==> src/rtl/snake_lcd_pkg.sv <==
// Shared definitions for the snake-game LCD path: bus widths, requester IDs,
// arbiter FSM encodings and small helpers for indexing the 3-requester vectors.
package snake_lcd_pkg;

  localparam int DEF_X_WIDTH    = 8;
  localparam int DEF_Y_WIDTH    = 9;
  localparam int DEF_DATA_WIDTH = 16;
  localparam int NUM_REQ        = 3;

  localparam logic [1:0] REQ_BG     = 2'd0;
  localparam logic [1:0] REQ_SNAKE  = 2'd1;
  localparam logic [1:0] REQ_FOOD   = 2'd2;
  localparam logic [1:0] GRANT_NONE = 2'b11;

  typedef enum logic [1:0] {
    ST_IDLE  = 2'd0,
    ST_WRITE = 2'd1,
    ST_WAIT  = 2'd2
  } state_t;

  // Successor in the round-robin ring; GRANT_NONE wraps to the background.
  function automatic logic [1:0] rr_next(input logic [1:0] id);
    case (id)
      REQ_BG:    return REQ_SNAKE;
      REQ_SNAKE: return REQ_FOOD;
      default:   return REQ_BG;
    endcase
  endfunction

  function automatic logic req_bit(input logic [2:0] vec, input logic [1:0] id);
    case (id)
      REQ_BG:    return vec[0];
      REQ_SNAKE: return vec[1];
      REQ_FOOD:  return vec[2];
      default:   return 1'b0;
    endcase
  endfunction

endpackage

==> src/rtl/rr_priority_picker.sv <==
// Combinational round-robin search over the three requesters, starting at the
// requester after the last winner.
module rr_priority_picker
  import snake_lcd_pkg::*;
(
  input  logic [2:0] valid,
  input  logic [1:0] last,
  output logic [1:0] index,
  output logic       found
);

  logic [1:0] w_c0;
  logic [1:0] w_c1;
  logic [1:0] w_c2;

  assign w_c0 = rr_next(last);
  assign w_c1 = rr_next(w_c0);
  assign w_c2 = rr_next(w_c1);

  always_comb begin
    index = w_c0;
    found = 1'b1;
    if (req_bit(valid, w_c0)) begin
      index = w_c0;
    end else if (req_bit(valid, w_c1)) begin
      index = w_c1;
    end else if (req_bit(valid, w_c2)) begin
      index = w_c2;
    end else begin
      found = 1'b0;
    end
  end

endmodule

==> src/rtl/lcd_pixel_arbiter.sv <==
// Arbitrates background/snake/food pixel writers onto one LT24 driver port,
// with round-robin fairness and an optional per-owner burst lock.
module lcd_pixel_arbiter
  import snake_lcd_pkg::*;
#(
  parameter int X_WIDTH    = DEF_X_WIDTH,
  parameter int Y_WIDTH    = DEF_Y_WIDTH,
  parameter int DATA_WIDTH = DEF_DATA_WIDTH
) (
  input  logic                    clock,
  input  logic                    resetHW_n,
  input  logic [2:0]              req_valid,
  input  logic [2:0]              req_lock,
  input  logic [3*X_WIDTH-1:0]    req_x,
  input  logic [3*Y_WIDTH-1:0]    req_y,
  input  logic [3*DATA_WIDTH-1:0] req_data,
  output logic [2:0]              req_ack,
  output logic [1:0]              grant,
  input  logic                    pixelReady,
  output logic                    pixelWrite,
  output logic [X_WIDTH-1:0]      xAddr,
  output logic [Y_WIDTH-1:0]      yAddr,
  output logic [DATA_WIDTH-1:0]   pixelData
);

  state_t r_state, w_state_nxt;
  logic [1:0] r_grant, w_grant_nxt;
  logic [1:0] r_last, w_last_nxt;
  logic       r_lock, w_lock_nxt;
  logic       r_wait_first, w_wait_first_nxt;
  logic [1:0] w_pick_idx, w_winner;
  logic       w_pick_found, w_owner_hit, w_accept;

  logic [X_WIDTH-1:0]    r_x, w_sel_x;
  logic [Y_WIDTH-1:0]    r_y, w_sel_y;
  logic [DATA_WIDTH-1:0] r_data, w_sel_data;

  rr_priority_picker u_picker (
    .valid (req_valid),
    .last  (r_last),
    .index (w_pick_idx),
    .found (w_pick_found)
  );

  assign w_owner_hit = r_lock && req_bit(req_valid, r_grant);
  assign w_winner    = w_owner_hit ? r_grant : w_pick_idx;

  always_comb begin
    w_sel_x    = '0;
    w_sel_y    = '0;
    w_sel_data = '0;
    for (int i = 0; i < NUM_REQ; i++) begin
      if (w_winner == 2'(i)) begin
        w_sel_x    = req_x[i*X_WIDTH +: X_WIDTH];
        w_sel_y    = req_y[i*Y_WIDTH +: Y_WIDTH];
        w_sel_data = req_data[i*DATA_WIDTH +: DATA_WIDTH];
      end
    end
  end

  always_comb begin
    // NOTE: every output of this block is defaulted first so no path leaves one unassigned (no latch).
    w_state_nxt      = r_state;
    w_grant_nxt      = r_grant;
    w_last_nxt       = r_last;
    w_lock_nxt       = r_lock;
    w_wait_first_nxt = 1'b0;
    w_accept         = 1'b0;
    case (r_state)
      ST_IDLE: begin
        if (r_lock && !w_owner_hit) begin
          w_lock_nxt  = 1'b0;
          w_grant_nxt = GRANT_NONE;
        end
        if (pixelReady && (w_owner_hit || w_pick_found)) begin
          w_accept    = 1'b1;
          w_state_nxt = ST_WRITE;
          w_grant_nxt = w_winner;
          w_last_nxt  = w_winner;
          w_lock_nxt  = req_bit(req_lock, w_winner);
        end
      end
      ST_WRITE: begin
        w_state_nxt      = ST_WAIT;
        w_wait_first_nxt = 1'b1;
      end
      ST_WAIT: begin
        // The driver's ready may still be stale on the first WAIT cycle.
        if (!r_wait_first && pixelReady) begin
          w_state_nxt = ST_IDLE;
          if (!r_lock) w_grant_nxt = GRANT_NONE;
        end
      end
      default: w_state_nxt = ST_IDLE;
    endcase
  end

  // NOTE: sequential state uses non-blocking assignments so all registers update from pre-edge values.
  always_ff @(posedge clock or negedge resetHW_n) begin
    if (!resetHW_n) begin
      r_state      <= ST_IDLE;
      r_grant      <= GRANT_NONE;
      r_last       <= REQ_FOOD;
      r_lock       <= 1'b0;
      r_wait_first <= 1'b0;
      // NOTE: the pixel registers are plain flops, so clearing them on reset is cheap and makes outputs defined.
      r_x          <= '0;
      r_y          <= '0;
      r_data       <= '0;
    end else begin
      r_state      <= w_state_nxt;
      r_grant      <= w_grant_nxt;
      r_last       <= w_last_nxt;
      r_lock       <= w_lock_nxt;
      r_wait_first <= w_wait_first_nxt;
      if (w_accept) begin
        r_x    <= w_sel_x;
        r_y    <= w_sel_y;
        r_data <= w_sel_data;
      end
    end
  end

  assign pixelWrite = (r_state == ST_WRITE);
  assign grant      = r_grant;
  assign xAddr      = r_x;
  assign yAddr      = r_y;
  assign pixelData  = r_data;

  always_comb begin
    req_ack = '0;
    for (int i = 0; i < NUM_REQ; i++) begin
      if (pixelWrite && (r_grant == 2'(i))) req_ack[i] = 1'b1;
    end
  end

endmodule
==> config.mk <==
export PLATFORM = ihp-sg13g2
export DESIGN_NAME = lcd_pixel_arbiter
export DESIGN_NICKNAME = d
export VERILOG_FILES = /design/src/rtl/snake_lcd_pkg.sv /design/src/rtl/rr_priority_picker.sv /design/src/rtl/lcd_pixel_arbiter.sv
export SDC_FILE = /design/constraint.sdc
export NUM_CORES = 1
export LEC_CHECK = 0
export BUFFER_PORTS_ARGS = -buffer_cell sg13g2_buf_4
export CORE_ASPECT_RATIO = 1.25
export CORE_MARGIN = 20
export CORE_UTILIZATION = 29
export DETAILED_ROUTE_END_ITERATION = 6
export SYNTH_ARGS = -nofsm -noshare
export SYNTH_HDL_FRONTEND = slang
export SYNTH_SLANG_ARGS = --single-unit
export TNS_END_PERCENT = 30
==> constraint.sdc <==
create_clock -name clock -period 1.35 [get_ports clock]
set_input_delay 0.2025 -clock clock [delete_from_list [all_inputs] [get_ports clock]]
set_output_delay 0.2025 -clock clock [all_outputs]
set_load 0.01 [all_outputs]
; ---- Word level (Yosys, flattened, before mapping)
; Index checks and enable logic that the tools add are counted.
[classes]
muxes = 43
n_reduce_logical = 23
eq_ne = 17
[ops]
columns = cell, count
row1 = $mux 16, 3
row2 = $mux 9, 3
row3 = $mux 8, 3
row4 = $mux 2, 10
row5 = $pmux 2 s2, 4
row6 = $pmux 1 s3, 5
row7 = $eq 2x1->1 const B, 7
row8 = $logic_not 2->1, 7
row9 = $mux 1, 14
row10 = $eq 2x2->1 const B, 6
row11 = $logic_and 1x1->1, 7
row12 = $ne 2x2->1 const B, 3
row13 = $pmux 2 s3, 1
row14 = $reduce_and 2->1, 3
row15 = $reduce_and 4->1, 1
row16 = $reduce_bool 2->1, 2
row17 = $ne 3x3->1 const B, 1
row18 = $logic_not 1->1, 2
row19 = $logic_or 1x1->1, 1
[totals]
in_bits = 108
out_inout_bits = 39
register_bits = 41

; ---- Logic depth before layout (Yosys ltp)
; Gate-level depths: netlist (run 1).
[logic_depth]
ltp_word = 18
mapped_depth = 8

; ---- By module
; From an unflattened synthesis (run 1), not the netlist that was laid out.
[hier_totals]
cells_unflattened = 474
area_unflattened_um2 = 6827.5
[modules_own_cells]
columns = module, seq_area_each_um2, area_per_inst_um2, instances, cells_each
row1 = lcd_pixel_arbiter, 2008.5, 6718.7, 1, 462
row2 = rr_priority_picker, 0.0, 108.8, 1, 12

; ---- Least setup slack after synthesis (run 1)
; OpenSTA, ideal clock, no wires.
[synth_timing]
kind = reg2reg
start = register r_grant[0], in the netlist grant[0]
end = register r_data[10], in the netlist pixelData[10]
required_time_ps = 1220
slack_ps = 25
arrival_time_ps = 1195
path_stages_with_launch = 8
n_path_buf = 1
synth_period_minus_slack_ps = 1325
cell_sequence = dfrbpq_1 > mux2_1 > or2_1 > a221oi_1 > nor2_2 > buf_8 > a221oi_1 > a22oi_1
[synth_via]
elab_chain_cells = 8
elab_cells_between_ends = 16
classes_between = 4 x eq/ne / 7 x mux / 5 x reduce/logical
[synth_rtl]
columns = item, line
row1 = start: declaration, lcd_pixel_arbiter.sv:27  ; logic [1:0] r_grant, w_grant_nxt;
row2 = start signal: assignment, lcd_pixel_arbiter.sv:112  ; r_grant <= w_grant_nxt;
row3 = $eq 2x2->1 (tied with other cells), snake_lcd_pkg.sv:31  ; case (id)
row4 = $pmux 1 s3, snake_lcd_pkg.sv:31
row5 = $logic_and 1x1->1, lcd_pixel_arbiter.sv:45  ; assign w_owner_hit = r_lock && req_bit(req_valid, r_grant);
row6 = $mux 2, lcd_pixel_arbiter.sv:46  ; assign w_winner = w_owner_hit ? r_grant : w_pick_idx;
row7 = $logic_not 2->1, lcd_pixel_arbiter.sv:53  ; if (w_winner == 2'(i)) begin
row8 = $mux 16 (3 in series), lcd_pixel_arbiter.sv:53
row9 = end signal: assignment, lcd_pixel_arbiter.sv:119  ; r_data <= w_sel_data;
row10 = end: declaration, lcd_pixel_arbiter.sv:36  ; logic [DATA_WIDTH-1:0] r_data, w_sel_data;
; Parallel ways exist; a longest one is shown, timed or not.
; A chain may end at the register's enable or synchronous reset.

; ---- Worst setup path in the final report (run 1)
[layout_timing]
start = register r_grant[0], in the netlist grant[0]
end = register r_x[4], in the netlist xAddr[4]
[layout_via]
elab_chain_cells = 8
elab_cells_between_ends = 16
classes_between = 4 x eq/ne / 7 x mux / 5 x reduce/logical
[layout_rtl]
columns = item, line
row1 = $eq 2x2->1 (tied with other cells), snake_lcd_pkg.sv:31
row2 = $pmux 1 s3, snake_lcd_pkg.sv:31
row3 = $logic_and 1x1->1, lcd_pixel_arbiter.sv:45
row4 = $mux 2, lcd_pixel_arbiter.sv:46
row5 = $logic_not 2->1, lcd_pixel_arbiter.sv:53
row6 = $mux 8 (3 in series), lcd_pixel_arbiter.sv:53
row7 = end signal: assignment, lcd_pixel_arbiter.sv:117  ; r_x <= w_sel_x;
row8 = end: declaration, lcd_pixel_arbiter.sv:34  ; logic [X_WIDTH-1:0] r_x, w_sel_x;
; Parallel ways exist; a longest one is shown, timed or not.

==> results.md, run 1 <==
- Outcome: complete, but fails checks
- Failing checks: negative setup slack
- Combined global-route utilization of all metal layers: under 10%
- Uppermost metal layer occupied by signal nets: Metal4
- Sum of Metal3 wire segment lengths after detailed routing: roughly 6 mm
- Count of maximum capacitance violations: 0
- Number of standard-cell rows in the floorplan: 34
- Worst path max stage delay: 200 ps
- Tapcells inserted: 0
- Clock buffer count from CTS: 9
- Largest net degree at the start of global routing: 9
- H-tree depth: 3
- Number of DRC violations after detailed routing: 0
- Crit-path slowest cell: sg13g2_dfrbpq_2
- Pins over their fanout limit: 0
- Final std cells w/o fill: between 400 and 500
- Die extent in x: approximately 150 um
- Critical path type: reg2reg
- Cell with the most instances after synthesis: sg13g2_nand2_1
- Filler cell count: slightly below 800
- Main synth FF type: sg13g2_dfrbpq_1
- Proportion of netlist area held by the largest area contributor: 48.7%
- Netlist cell types: 23
- Number of buffers added on ports: between 100 and 150
- Via density per instance: 5.57
- Length of routed Metal4 wiring: 118 um
- Final hold slack: ~120 ps
- Number of instances in the placed design: 438
- Syn nets: 360
- Hold/Removal Path Class: in2reg
- Overall die area: 25400 um2
- Highest fanout seen on the critical path: 7
- Wl on Metal2: between 7 and 8 mm
- Max Buffers Root-to-Sink: 2
- Critical path data required time: approximately 1500 ps
- Launch point of the worst path: grant[0]$_DFFE_PN1P_
- Worst Tran Pin Value: ~260 ps
- Final hold violation count: 0
- Cell taking the most area after synthesis: sg13g2_dfrbpq_1
- DP Wirelength: between 10 and 15 mm
- Number of vias in the routed layout: ~2600
- Post-synthesis instance area: approximately 4100 um2
- Clock Sinks: 41
- Detailed Route Iter0 Violations: between 100 and 150
- Sequential cell area: between 2000 and 2500 um2
- Shortest period the worst path allows: around 1400 ps
- Number of nets in the layout: roughly 570
- Sequential cell area fraction in the yosys report: 48.7%
- Area used by multi-input combinational logic: between 1500 and 2000 um2
- Global-route wire length before repair: 19.9 mm
- Post-detailed-route count of antenna-violating nets: 0
- Starting utilization of the core area: about 30%
- Leakage power total: between 400 and 500 nW
- Element type at the critical path start: flip-flop
- Final routed wirelength across all metal layers: around 13 mm
- Count of final setup violators: 27
- Routed length per instance: between 20 and 30 um
- Worst slack after detailed placement: -93.4 ps
- Antenna violations before repair: 0
- Start of the worst register-to-register path: grant[0]$_DFFE_PN1P_
- First-pass iteration count of the detailed router: 4
- Antenna Cells: 0
- Buffers & Inverters on Critical Path: 3
- Largest clock skew in the final design: between 4 and 5 ps
- Worst vdd ir: between 10000 and 15000 uV
- TritonCTS clock tree: built
- Layout overhead on the synthesized area: 66.9%
- Setup repair after global routing missed its margin: yes
- Most frequent cells after synthesis: 42 x sg13g2_nand2_1, 41 x sg13g2_dfrbpq_1, 40 x sg13g2_inv_1
- Count of pins over their slew limit: 0
- Ranking of synthesized cells by area: sg13g2_dfrbpq_1 49%, sg13g2_a221oi_1 12%, sg13g2_a22oi_1 9.2%
- Yosys warnings: 1
- Overflow left after global routing: 0
- Normalized max-slew margin: 89.7%
- Clock root buffer: sg13g2_buf_4
- Fraction of layout cells with a size suffix above 1: approximately 43%
- CP arrival: roughly 1500 ps
- Startpoint of the worst hold path: req_data[8]
- Count of state elements after synthesis: around 40
- Vias in the first global route: 2788
- Worst path setup slack after routing: -43.1 ps
- Crit share post-route: 103%
- Placeable core region: about 14000 um2
- Gate Count Post-Synth: between 200 and 300
- Max Clock Freq: between 0.7 and 0.8 GHz
- Family with the most delay on the worst path: compound AO/OA/AOI/OAI gates
- Synth Area per Inst: 16.4 um2
- Hold-fix buffers, CTS: 0
- Clock-pin slew on the worst setup and hold paths: approximately 50 ps
- Top-level port count: between 100 and 150
- Global placement routability congestion: 0.597
- Kind of capture point of the worst setup path: flip-flop
- Critical path cell sequence: buf_2, a21o_1, and2_1, a221oi_1, buf_1, nor2_2, buf_8, a221oi_1, a22oi_1
- Most used cell, CP: sg13g2_a221oi_1
- Clock insertion delay at the later pin of the skew report: ~240 ps
- Pwr per Cell Area: 879 nW/um2
- Height of the die: around 170 um
path summary, 6_finish.rpt:
check,to,slack (ps),depth (start not counted)
worst max-delay path,xAddr[4]$_DFFE_PN0P_,-40,9
worst min-delay path,pixelData[8]$_DFFE_PN0P_,120,3
worst max register to register,xAddr[4]$_DFFE_PN0P_,-40,9
worst min register to register,yAddr[5]$_DFFE_PN0P_,300,2
max in group asynchronous,yAddr[2]$_DFFE_PN0P_,740,3
min in group asynchronous,r_wait_first$_DFF_PN0_,180,1
cell usage in the layout, fill, tap and decap left out, drive strengths merged, types with 3 or more instances in the layout:
| cell | count |
|---|---|
| a22oi | 35 |
| nand2b | 3 |
| a21oi | 5 |
| nor2 | 5 |
| inv | 48 |
| a21o | 5 |
| nand2 | 42 |
| a221oi | 34 |
| dfrbpq | 41 |
| buf | 221 |
| o21ai | 6 |
| nor3 | 6 |
routing by layer:
metal | GRT usage (%) | vias up
Metal5 | 0 | -
Metal4 | 0 | 0
Metal3 | 11.5 | 34
Metal2 | 18.2 | 1174
Metal1 | - | 1366
timing repair:
item	CTS	global route
setup endpoints to repair	30	35
setup buffers	6	2
resized for setup	6	16
pin swaps	3	16
registers in the layout, summed over array words and instances (netlist names):
register / cells
r_state: 2
pixelData: 16
r_lock: 1
r_last: 2
xAddr: 8
yAddr: 9
r_wait_first: 1
grant: 2
power breakdown:
group | total (mW) | switching (mW) | internal (mW)
logic | 2.87 | 1.30 | 1.58
clock network | 0.566 | 0.305 | 0.261
registers | 2.61 | 0.216 | 2.39
cell type report:
cell class	instances	share of cell area, %
repair buffers	212	41.1
inverters	41	3.27
multi-input cells	152	23.9
clock inverters	7	0.554
clock buffers	9	1.90
flip-flops and latches	41	29.2
tightest hold or removal path: cells and delay by family:
kind | cells | cell delay, ps
buf+inv | 1 | 60
simple gates | 1 | 30
compound gates | 1 | 40
per-stage QoR:
| step | TNS (ps) | instance area, um2 | util, % | power (mW) |
|---|---|---|---|---|
| after global placement | -907 | 6540 | 48.0 | 5.25 |
| after detailed placement | -2010 | 6540 | 48.0 | 5.30 |
| after global routing | -3590 | 6880 | 50.5 | 6.42 |
| after floorplan | 0 | 4120 | - | 3.96 |
| final | -386 | 6880 | 50.5 | 6.05 |
| after CTS | -117 | 6790 | 49.8 | 5.98 |
kinds of logic (layout without fill, tap and decap cells):
family / count (synthesis) / count (layout) / share of synthesized area [%]
compound gates: 85 / 85 / 25.3
buf+inv: 59 / 269 / 12.6
flops: 41 / 41 / 48.7
mux: 2 / 2 / 0.880
simple gates: 65 / 65 / 12.5
(Power assumes the default switching activity.)
==> inputs of run 2 (changes only) <==
Clock period 1.35 ns to 1.15 ns, I/O delays scaled along.
==> results.md, run 2 (same netlist as run 1, synthesis figures left out) <==
- Hold/Removal Path Class: in2reg
- Number of flip-flops under the largest register name: 16 (unchanged)
- Crit-path slowest cell: sg13g2_dfrbpq_2
- Largest net degree at the start of global routing: 9 (unchanged)
- Wl on Metal2: 7.38 mm (+0.86%)
- Number of nets in the layout: 573 (+1.4%)
- Die extent in x: 147 um (unchanged)
- Length of routed Metal4 wiring: 53 um (-55%)
- Post-detailed-route count of antenna-violating nets: 0 (unchanged)
- CP arrival: 1500 ps (about the same)
- Worst path setup slack after routing: -249 ps (-206 ps)
- Global-route wire length before repair: 20.1 mm (+0.68%)
- Final hold violation count: 0 (unchanged)
- H-tree depth: 3 (unchanged)
- Number of buffers added on ports: 146 (unchanged)
- Worst slack after detailed placement: -294 ps (-201 ps)
- Largest clock skew in the final design: 7.86 ps (+2.92 ps)
- Failing checks: negative setup slack
- Clock Sinks: 41 (unchanged)
- Detailed Route Iter0 Violations: 149 (+22%)
- Top-level port count: 147 (unchanged)
- Count of pins over their slew limit: 0 (unchanged)
- Leakage power total: 470 nW (-2.2%)
- Number of standard-cell rows in the floorplan: 34 (unchanged)
- Clock insertion delay at the later pin of the skew report: 230 ps (about the same)
- Total Negative Setup Slacks: -7430 ps (-7040 ps)
- Worst path max stage delay: 200 ps (about the same)
- Clock-pin slew on the worst setup and hold paths: 50 ps (about the same)
- Clock buffer count from CTS: 9 (unchanged)
- Overflow left after global routing: 0 (unchanged)
- Most common library cell in the layout ignoring fill and taps: sg13g2_buf_4
- Placeable core region: 13600 um2 (unchanged)
- First-pass iteration count of the detailed router: 4 (unchanged)
- Highest fanout seen on the critical path: 8 (+1)
- Max Buffers Root-to-Sink: 2 (unchanged)
- Critical path cell sequence: mux2_1, or2_1, a221oi_1, buf_2, nor2_2, buf_4, buf_4, a221oi_1, a22oi_1
- Outcome: complete, but fails checks
- Vias in the first global route: 2806 (+0.65%)
- Worst vdd ir: 14900 uV (+21%)
- Clock root buffer: sg13g2_buf_4
- Combined global-route utilization of all metal layers: 7.16% (-0.074 points)
- Pwr per Cell Area: 1040 nW/um2 (+19%)
- DP Wirelength: 11.3 mm (-0.15%)
- Buffers & Inverters on Critical Path: 3 (unchanged)
- Layout overhead on the synthesized area: 73.9%
- Max Clock Freq: 0.715 GHz (-0.39%)
- Starting utilization of the core area: 30.3% (unchanged)
- Fraction of layout cells with a size suffix above 1: 46.8% (+4.2 points)
- Final hold slack: 102 ps (-18.5 ps)
- Count of final setup violators: 36 (+33%)
- Antenna violations before repair: 0 (unchanged)
- Critical path data required time: 1250 ps (-210 ps)
- Via density per instance: 5.46 (-2.0%)
- Worst Tran Pin Value: 240 ps (-19.4 ps)
- Kind of capture point of the worst setup path: flip-flop
- Element type at the critical path start: flip-flop
- Setup repair after global routing missed its margin: yes
- Normalized max-slew margin: 90.4% (+0.77 points)
- Family with the most delay on the worst path: compound AO/OA/AOI/OAI gates
- Number of DRC violations after detailed routing: 0 (unchanged)
- Filler cell count: 771 (-2.7%)
- Shortest period the worst path allows: 1400 ps (+5.52 ps)
- Final routed wirelength across all metal layers: 13.4 mm (-0.81%)
- Crit share post-route: 122% (+18 points)
- Antenna Cells: 0 (unchanged)
- Global placement routability congestion: 0.598 (+0.27%)
- TritonCTS clock tree: built
- Routed length per instance: 28.4 um (-2.5%)
- Height of the die: 173 um (unchanged)
- Overall die area: 25400 um2 (unchanged)
- Sum of Metal3 wire segment lengths after detailed routing: 5.92 mm (-1.8%)
- Number of vias in the routed layout: 2566 (-0.31%)
- Critical path type: reg2reg
- Count of maximum capacitance violations: 0 (unchanged)
- Tapcells inserted: 0 (unchanged)
- Pins over their fanout limit: 0 (unchanged)
- Commonest cells after routing, fill and taps aside: 159 x sg13g2_buf_4, 47 x sg13g2_inv_1, 40 x sg13g2_dfrbpq_1
## run 2: layer usage
metal	GRT usage, %	share of wire (%)	vias to the layer above
Metal3	11.2	44	16
Metal2	18.3	55	1175
Metal4	0	0.40	0
Metal5	0	0	-
Metal1	-	-	1375
## run 2: path summary, 6_finish.rpt
| check | to | startpoint | slack, ps | cells after the start |
|---|---|---|---|---|
| setup / recovery | xAddr[6]$_DFFE_PN0P_ | grant[0]$_DFFE_PN1P_ | -250 | 9 |
| setup reg to reg | xAddr[6]$_DFFE_PN0P_ | grant[0]$_DFFE_PN1P_ | -250 | 9 |
| max in group asynchronous | pixelData[11]$_DFFE_PN0P_ | resetHW_n | 680 | 2 |
| hold / removal | yAddr[3]$_DFFE_PN0P_ | req_y[3] | 100 | 3 |
| hold reg to reg | pixelData[3]$_DFFE_PN0P_ | pixelData[3]$_DFFE_PN0P_ | 300 | 2 |
| min in group asynchronous | yAddr[5]$_DFFE_PN0P_ | resetHW_n | 170 | 1 |
## run 2: report_power, final
group          switching, mW  internal (mW)
combinational           1.62           2.15
clock                  0.357          0.306
sequential             0.243           2.81
## run 2: timing repair
item,4_1_cts,5_1_grt
gates resized for setup,18,22
setup endpoints to repair,36,41
cloned,0,0
hold buffers,0,0
pin swaps,25,26
setup buffers,7,3
## run 2: area by class of cell
cell class	instances	area, um2	share of cell area [%]
Clock buffer	9	131	1.82
Clock inverter	7	38.1	0.531
Inverter	41	225	3.14
Multi-Input combinational cell	152	1690	23.6
Sequential cell	41	2010	28.0
Timing Repair Buffer	220	3080	42.9
## run 2: worst min-delay path: stages
cell and delay (ps):
sg13g2_buf_4 60, sg13g2_nand2_2 30, sg13g2_a22oi_1 40
## run 2: through the flow
step	total power [mW]	util [%]	instances	instance area, um2
finish	7.48	52.6	470	7170
floorplan	4.65	-	252	4130
global route	7.93	52.6	470	7170
detailed placement	6.41	49.1	446	6700
CTS	7.34	51.7	469	7050
global placement	6.35	49.1	446	6700
==> inputs of run 3 (changes only) <==
Settings changed: SETUP_SLACK_MARGIN set to 0.4.
==> results.md, run 3 (same netlist as run 1, synthesis figures left out) <==
- Setup repair after global routing missed its margin: yes
- First-pass iteration count of the detailed router: 4 (unchanged)
- Metal4 demand-to-capacity share in global routing: 0% (unchanged)
- Number of nets in the layout: 580 (+1.2%)
- Largest clock skew in the final design: 3.32 ps (-4.54 ps)
- CP arrival: 1520 ps (+20 ps)
- GRT Metal3 Usage: 10.9% (-0.32 points)
- Starting utilization of the core area: 30.3% (unchanged)
- Pins over their fanout limit: 0 (unchanged)
- Clock Sinks: 41 (unchanged)
- Count of pins over their slew limit: 0 (unchanged)
- Critical path cell sequence: mux2_1, or2_1, a221oi_1, buf_1, nor2_2, buf_8, buf_1, a221oi_1, a22oi_1
- Post-detailed-route count of antenna-violating nets: 0 (unchanged)
- Start of the worst register-to-register path: grant[0]$_DFFE_PN1P_
- Clock insertion delay at the later pin of the skew report: 230 ps (about the same)
- Worst vdd ir: 16400 uV (+10%)
- Count of maximum capacitance violations: 0 (unchanged)
- Max Clock Freq: 0.704 GHz (-1.6%)
- Overall die area: 25400 um2 (unchanged)
- Height of the die: 173 um (unchanged)
- Die extent in x: 147 um (unchanged)
- Grt peak-use layer: Metal2
- Utilization after layout: 53.3% (+0.67 points)
- TritonCTS clock tree: built
- Layout overhead on the synthesized area: 76.1%
- Hold/Removal Path Class: in2reg
- Global placement routability congestion: 0.588 (-1.8%)
- Routed length per instance: 29.1 um (+2.3%)
- Element type at the critical path start: flip-flop
- Tapcells inserted: 0 (unchanged)
- Kind of capture point of the worst setup path: flip-flop
- Antenna Cells: 0 (unchanged)
- Max Buffers Root-to-Sink: 2 (unchanged)
- Detailed Route Iter0 Violations: 131 (-12%)
- Fraction of layout cells with a size suffix above 1: 45.3% (-1.5 points)
- Number of vias in the routed layout: 2629 (+2.5%)
- Commonest cells after routing, fill and taps aside: 156 x sg13g2_buf_4, 47 x sg13g2_inv_1, 39 x sg13g2_buf_1
- Clock root buffer: sg13g2_buf_4
- Number of standard-cell rows in the floorplan: 34 (unchanged)
- Final Cell Area: 7260 um2 (+1.3%)
- Placeable core region: 13600 um2 (unchanged)
- Final routed wirelength across all metal layers: 13.9 mm (+3.9%)
- Placed cell areas: 6720 um2 (+0.33%)
- Top-level port count: 147 (unchanged)
- Failing checks: negative setup slack
- Critical path data required time: 1250 ps (about the same)
- Largest net degree at the start of global routing: 9 (unchanged)
- Most common library cell in the layout ignoring fill and taps: sg13g2_buf_4
- Number of buffers added on ports: 146 (unchanged)
- Via density per instance: 5.51 (+0.95%)
- Startpoint of the worst hold path: req_data[13]
- Crit-path slowest cell: sg13g2_dfrbpq_2
- Pwr per Cell Area: 1050 nW/um2 (+1.1%)
- Outcome: complete, but fails checks
- Number of DRC violations after detailed routing: 0 (unchanged)
- Worst Tran Pin Value: 237 ps (-3.18 ps)
- H-tree depth: 3 (unchanged)
- Critical path type: reg2reg
- Combined global-route utilization of all metal layers: 7.29% (+0.13 points)
- Hold-fix buffers, CTS: 0 (unchanged)
- Filler cell count: 792 (+2.7%)
- Antenna violations before repair: 0 (unchanged)
- Normalized max-slew margin: 90.6% (+0.13 points)
- Number of instances in the placed design: 446 (unchanged)
- Highest fanout seen on the critical path: 4 (-4)
- Vias in the first global route: 2777 (-1.0%)
- Crit share post-route: 124% (+1.9 points)
- Worst path setup slack after routing: -271 ps (-22.2 ps)
- Clock-pin slew on the worst setup and hold paths: 50 ps (about the same)
- DP Wirelength: 11.6 mm (+2.9%)
- Launch point of the worst path: grant[0]$_DFFE_PN1P_
- Overflow left after global routing: 0 (unchanged)
- Global-route wire length before repair: 20.2 mm (+0.76%)
- Final hold violation count: 0 (unchanged)
- Worst path max stage delay: 200 ps (about the same)
- Count of final setup violators: 38 (+5.6%)
- Number of flip-flops under the largest register name: 16 (unchanged)
- Leakage power total: 463 nW (-1.5%)
- Shortest period the worst path allows: 1420 ps (+22.2 ps)
- Final std cells w/o fill: 477 (+1.5%)
- Global-route track usage on Metal2: 19.3% (+1.0 points)
- Clock buffer count from CTS: 9 (unchanged)
run 3: worst max-delay path, delay by kind of cell, from the launching register on:
kind,cells,cell delay (ps)
AND/OR/NAND/NOR,2,190
buffers and inverters,3,290
multiplexers,1,160
flip-flops,1,200
AO/OA/AOI/OAI,3,450
run 3: layout make-up:
cell class              instances  area [um2]  area share (%)
clock inverters                 7        38.1           0.525
clock buffers                   9         131            1.80
flip-flops and latches         41        2020            27.8
repair buffers                227        3200            44.1
inverters                      41         229            3.15
multi-input cells             152        1650            22.7
run 3: worst paths after layout:
| kind | end | slack (ps) | cells past startpoint |
|---|---|---|---|
| max in group asynchronous | pixelData[14]$_DFFE_PN0P_ | 600 | 3 |
| max | xAddr[3]$_DFFE_PN0P_ | -270 | 9 |
| max reg2reg | xAddr[3]$_DFFE_PN0P_ | -270 | 9 |
| min reg2reg | pixelData[3]$_DFFE_PN0P_ | 290 | 2 |
| min | pixelData[13]$_DFFE_PN0P_ | 110 | 3 |
| min in group asynchronous | grant[1]$_DFFE_PN1P_ | 160 | 1 |
run 3: power by group:
| group | switching, mW | internal (mW) |
|---|---|---|
| clock network | 0.356 | 0.306 |
| registers | 0.237 | 2.82 |
| logic | 1.65 | 2.29 |
| total | 2.24 | 5.42 |
run 3: per-layer routing:
layer / wire length [um] / vias up
Metal5: 0 / -
Metal1: - / 1393
Metal2: 7960 / 1194
Metal4: 141 / 0
Metal3: 5770 / 42
run 3: timing repair:
action / in CTS / in global routing
setup buffers: 5 / 10
setup endpoints to repair: 45 / 47
pin swaps: 13 / 14
resized for setup: 14 / 26
run 3: through the flow:
step	setup WS [ps]	setup TNS (ps)	hold slack, ps	power (mW)
after CTS	-228	-6420	91.1	7.29
after floorplan	-150	-4900	270	4.65
after detailed placement	-280	-7970	282	6.43
after global placement	-210	-6210	277	6.34
after global routing	-353	-10850	86.9	8.12
final	-271	-8230	106	7.66
